## src/rtl/reg_file_2r1w.sv

```systemverilog
// reg_file_2r1w: 32x32 register file, two registered read ports, one write port, r0 hardwired to zero
// Ports: clk_i/rst_i (sync, active-high); read_i samples addr_r1_i/addr_r2_i;
// write_i/addr_w_i/data_w_i write one entry; data_r1_o/data_r2_o registered read data;
// rd_valid_o pulses one cycle after each accepted read.
module reg_file_2r1w #(
  parameter int          SP_INDEX = 29,
  parameter logic [31:0] SP_RESET = 32'h03FFFFFF
) (
  input  logic        clk_i,
  input  logic        rst_i,
  input  logic        read_i,
  input  logic        write_i,
  input  logic [4:0]  addr_r1_i,
  input  logic [4:0]  addr_r2_i,
  input  logic [4:0]  addr_w_i,
  input  logic [31:0] data_w_i,
  output logic [31:0] data_r1_o,
  output logic [31:0] data_r2_o,
  output logic        rd_valid_o
);
  logic [31:0] mem_q [1:31];
  logic [31:0] we;
  logic [31:0] rd1, rd2, data_r1_d, data_r2_d, data_r1_q, data_r2_q;
  logic        rd_valid_d, rd_valid_q;
  assign we = write_i ? 32'd1 << addr_w_i : '0;
  for (genvar g = 1; g < 32; g++) begin : g_ent
    always_ff @(posedge clk_i)
      if (rst_i) mem_q[g] <= (g == SP_INDEX) ? SP_RESET : '0;
      else if (we[g]) mem_q[g] <= data_w_i;
  end
  // index 0 falls through to the zero default; a matching write bypasses storage
  always_comb begin
    rd1 = '0;
    rd2 = '0;
    for (int i = 1; i < 32; i++) begin
      if (addr_r1_i == 5'(i)) rd1 = we[i] ? data_w_i : mem_q[i];
      if (addr_r2_i == 5'(i)) rd2 = we[i] ? data_w_i : mem_q[i];
    end
    data_r1_d  = read_i ? rd1 : data_r1_q;
    data_r2_d  = read_i ? rd2 : data_r2_q;
    rd_valid_d = read_i;
  end
  always_ff @(posedge clk_i)
    if (rst_i) begin
      data_r1_q  <= '0;
      data_r2_q  <= '0;
      rd_valid_q <= 1'b0;
    end else begin
      data_r1_q  <= data_r1_d;
      data_r2_q  <= data_r2_d;
      rd_valid_q <= rd_valid_d;
    end
  assign data_r1_o  = data_r1_q;
  assign data_r2_o  = data_r2_q;
  assign rd_valid_o = rd_valid_q;
endmodule

```

## config.mk

```make
export PLATFORM = asap7
export DESIGN_NAME = reg_file_2r1w
export DESIGN_NICKNAME = d
export VERILOG_FILES = /design/src/rtl/reg_file_2r1w.sv
export SDC_FILE = /design/constraint.sdc
export NUM_CORES = 2
export LEC_CHECK = 0
export BUFFER_PORTS_ARGS = -buffer_cell BUFx4_ASAP7_75t_R
export CAP_MARGIN = 5
export CORE_MARGIN = 2.5
export CORE_UTILIZATION = 55
export CORNER = TC
export DETAILED_ROUTE_END_ITERATION = 8
export PLACE_DENSITY = 0.73
export SLEW_MARGIN = 10
export SYNTH_ARGS = -nofsm -noshare
export SYNTH_HDL_FRONTEND = slang
export SYNTH_SLANG_ARGS = --single-unit
```

## constraint.sdc

```tcl
# times in ps, capacitances in fF
create_clock -name clk_i -period 1640 [get_ports clk_i]
set_clock_uncertainty 5 [all_clocks]
set_input_delay 246 -clock clk_i [delete_from_list [all_inputs] [get_ports clk_i]]
set_output_delay 246 -clock clk_i [all_outputs]
set_load 10 [all_outputs]
```

Word level (Yosys, flattened, before mapping) --
Memories as Yosys holds them, arrays and structs flattened. Cells that the tools add are included.
Cells by class: equal/unequal tests 62, shift operators 1, mux-type cells 220, bitwise operators 31
Operator list (count):
- 32-bit 2-to-1 mux | 125
- 5-bit == test (second input constant) | 32
- 1-bit 2-to-1 mux | 95
- 5-bit by 4-bit == test with 1-bit output (second input constant) | 16
- 5-bit by 3-bit == test with 1-bit output (second input constant) | 8
- 1-bit by 5-bit << shifter with 32-bit output (first input constant) | 1
- 1-bit OR | 31
- 5-bit by 2-bit == test with 1-bit output (second input constant) | 4
- 5-bit by 1-bit == test with 1-bit output (second input constant) | 2
Word-level totals: flip-flop bits (word level) 65, bits in writable memories 992, input bits 51, memories 1
Memory list:
- mem_q | words 31, bits a word 32, read ports 31, clocked after Yosys merged registers in 0, write ports 31, RTL line 21 | logic [31:0] mem_q [1:31];

Longest topological paths before layout --
depth in word-level cells 34, depth in mapped cells 18, depth with buffers taken out 13

Worst setup path after synthesis --
OpenSTA, ideal clock, no wires.
path type input to register, start point input addr_w_i[0], end point register data_r2_q[3], in the netlist data_r2_o[3], setup time 20.1 ps, data arrival time 699.3 ps, slack 915.6 ps, cell stages on the path 16, buffers on the path 3, cells stage by stage BUFx3 > OR2x2 > OR5x1 > BUFx2 > BUFx2 > AO22x1 > OAI21x1 > AOI211x1 > AO21x1 > AO21x1 > AO222x2 > AO21x1 > AO221x1 > AO221x1 > AOI211x1 > OA211x2
On the way: cells in the longest elaborated chain, start to end 34
Ends and longest elaborated chain:
- start, declared | RTL line 15 | input logic [4:0] addr_w_i,
- 1-bit by 5-bit << shifter with 32-bit output * | RTL line 25 | assign we = write_i ? 32'd1 << addr_w_i : '0;
- 32-bit 2-to-1 mux * | RTL line 25
- 32-bit 2-to-1 mux (31 in series) | RTL line 37 | if (addr_r2_i == 5'(i)) rd2 = we[i] ? data_w_i : mem_q[i];
- 32-bit 2-to-1 mux * | RTL line 37
- end signal, assigned | RTL line 50 | data_r2_q <= data_r2_d;
- end, declared | RTL line 23 | logic [31:0] rd1, rd2, data_r1_d, data_r2_d, data_r1_q, data_r2_q;
Every way passes the cells marked *; elsewhere a longest branch is shown, timed or not. A chain may end at the register's enable or synchronous reset.

Worst setup path after layout --
start point input addr_w_i[0], end point register data_r1_q[11], in the netlist data_r1_o[11]
On the way: cells in the longest elaborated chain, start to end 34
Ends and longest elaborated chain:
- 1-bit by 5-bit << shifter with 32-bit output * | RTL line 25
- 32-bit 2-to-1 mux * | RTL line 25
- 32-bit 2-to-1 mux (31 in series) | RTL line 36 | if (addr_r1_i == 5'(i)) rd1 = we[i] ? data_w_i : mem_q[i];
- 32-bit 2-to-1 mux * | RTL line 36
- end signal, assigned | RTL line 49 | data_r1_q <= data_r1_d;
- end, declared | RTL line 23
Marked as above.

==> reports/qor.yml <==
outcome: "finished, violations left"
violations: "slew limit"
dieArea_sq_mm: 0.00209
cts_buffers: 58
cp-start-kind: "primary input"
clk_latency_ps: 121
finish.utilization: 0.558
synth_xor_area_frac: 0
viasPerCell: 10.4
cap_violations: 0
hold_start: "data_r1_o[8]"
cts.sinks: 1057
overflow: 0
ys_warn_count: 2
hold_depth: 1
synth_fa_ha_area_frac: 0
track_usage: 0.159
grt_pass1_vias: 61318
fin_nets: 6870
pwr_density_cell_mw_per_mm2: 1770
netlist_top_cells_area: "DFFHQNx1 (34%), NOR2x1 (7.6%), AO21x1 (7.1%), OA21x2 (6.4%), BUFx2 (6.1%)"
area_growth_pct: 0.146
whs_ps: 57.1
slew_violations: 37
place_area_sq_um: 886
synth_common_cells: "DFFHQNx1 (1057), NOR2x1 (787), BUFx2 (765)"
path_cells: "BUFx4 -> INVx1 -> AND2x2 -> BUFx3 -> NAND2x1 -> BUFx3 -> NOR2x1 -> AO21x1 -> AOI21x1 -> OAI21x1 -> AO222x2 -> AO21x1 -> AO32x1 -> AND3x1 -> OR4x1 -> AOI21x1"
synthesis.instances: 7322
setup.worst_path.class: "in2reg"
hold_buffers: 0
post_cts_resized: 0
synth_cell_type_count: 39
grt_max_degree: 133
cp.arrival_ps: 990
synth_area_sq_um: 910
yosys.area_share.simple: 0.245
critical-path-top-delay-family: "simple AND/OR/NAND/NOR gates"
start_util: 0.557
htreeDepth: 2
p_leak_nw: 916
finalSetupViolCount: 0
rsz0062_at_grt: "false"
synth.most_common_cell: "DFFHQNx1"
ys_seq_elements: 1057
required_ps: 1731
ant_nets: 0
postLayoutCellArea_sq_um: 912
avgRoutedWirePerCell_microns: 4.07
vias: 75627
endpoint_kind: "flop"
worstPathMaxFanout: 54
die_height_microns: 45.7
synth-async-reset-ratio: 0
core_sq_mm: 0.00163
rows: 149
num_io_pins: 116
die_w_microns: 45.7
clkTransAtPathRegs_ps: 19
reg2reg_to: "data_r1_o[22]"
min_to: "data_r1_o[8]"
fmax_ghz: 1.11
hold_viol_final: 0
worst_slew_pin_slew_ps: 339
final_layout_size_suffix_gt1_frac: 0.283
worst_slack_ps: 741
vdd_drop_max_v: 0.00107
r2r_cells: 11
diodes: 0
period_needed_ps: 899
wirelength_microns: 29500
crit_buf_inv: 4
grt_pass1_wl_microns: 40900
cts_buffer_depth: 3
slowest_delay_ps: 99
hpwl_microns: 19000
relSlewSlack: -0.0592
post_cts.repair.setup_buffers: 0
yosys_most_used_dff: "DFFHQNx1"
synth_compound_area_frac: 0.342
synth_top_cell_area_share: 0.339
syn-num-nets: 7373
r2r-start: "mem_q[0][86]"
fin_crit_sh: 0.548
gp_congestion: 0.638
portBuffers: 115
root_buffer: "BUFx8"
syn_area_per_cell_sq_um: 0.124
drt_first_pass_iters: 5
r2r_slack_ps: 1180
drc: 0
dp_slack_ps: 652
critPathSlowestCell: "NAND2x1"
dr.first_iter.drc_count: 2517
yosysTopAreaCell: "DFFHQNx1"
ys_seq_area_frac: 0.339
hold_class: "reg2reg"
synth_comb_area_leader: "compound AO/OA/AOI/OAI gates"
finalSetupTns_ps: 0
cts_tree: "built"
[flip-flops by register name (all words and copies together), names as in the netlist]
name        cells
data_r1_o      32
mem_q         992
rd_valid_o      1
data_r2_o      32
[cell families (layout without fill, tap and decap cells)]
group | count (synthesis) | after routing
AO/OA/AOI/OAI | 2725 | 2725
AND/OR/NAND/NOR | 2516 | 2516
flip-flops | 1057 | 1057
buffers and inverters | 1024 | 570
[how the worst max path moves through the flow]
| stage | slack, ps | startpoint | cells past startpoint | to |
|---|---|---|---|---|
| after global placement | 662 | addr_w_i[0] | 16 | data_r1_o[11] |
| final | 741 | addr_w_i[0] | 16 | data_r1_o[11] |
| after floorplan | 916 | addr_w_i[0] | 16 | data_r2_o[3] |
| after detailed placement | 652 | addr_w_i[0] | 16 | data_r1_o[11] |
| after global routing | 743 | addr_w_i[0] | 16 | data_r1_o[11] |
| after CTS | 778 | addr_w_i[0] | 16 | data_r1_o[11] |
[placed cells by master, fill, tap and decap left out, types with 89 or more instances in the layout]
cell type | synthesis | final
DFFHQNx1 | 1057 | 1057
BUFx4 | 0 | 114
AND2x2 | 490 | 490
BUFx3 | 15 | 89
OAI21x1 | 151 | 151
INVx1 | 241 | 239
AOI21x1 | 144 | 144
NOR2x1 | 787 | 787
NAND2x1 | 561 | 561
OA211x2 | 311 | 311
OA21x2 | 572 | 572
AO21x1 | 740 | 740
OR3x1 | 141 | 141
AO221x1 | 301 | 301
AO32x1 | 173 | 173
AND3x1 | 331 | 331
[layout make-up]
type,instances,area [sq um]
Tap cell,373,10.9
Timing Repair Buffer,219,22.5
Sequential cell,1057,308
Inverter,242,10.7
Multi-Input combinational cell,5241,534
Clock buffer,97,23.9
Fill cell,8481,722
Clock inverter,12,1.27
[per-layer routing]
layer  vias up  routed length [microns]  GRT usage
M7           -                        5   0.000237
M6           2                       74    0.00192
M5          38                     1160     0.0378
M4         902                     5240     0.0607
M3        8070                    13800      0.316
M2       41343                     9240      0.359
M1       25272                        -          -
[through the flow]
step           std cells  power [mW]
3_3_place_gp        7130        1.04
4_1_cts             7239        1.60
2_1_floorplan       7322       0.999
6_report            7241        1.61
5_1_grt             7241        1.63
3_5_place_dp        7130        1.04
[power by group]
part / total [mW] / switching [mW] / leakage [nW] / internal, mW
logic: 0.233 / 0.150 / 646 / 0.0829
clock network: 0.592 / 0.287 / 37.8 / 0.305
registers: 0.788 / 0.00625 / 232 / 0.782
total: 1.61 / 0.442 / 916 / 1.17
Note: power is estimated with default switching activity, not from simulation.
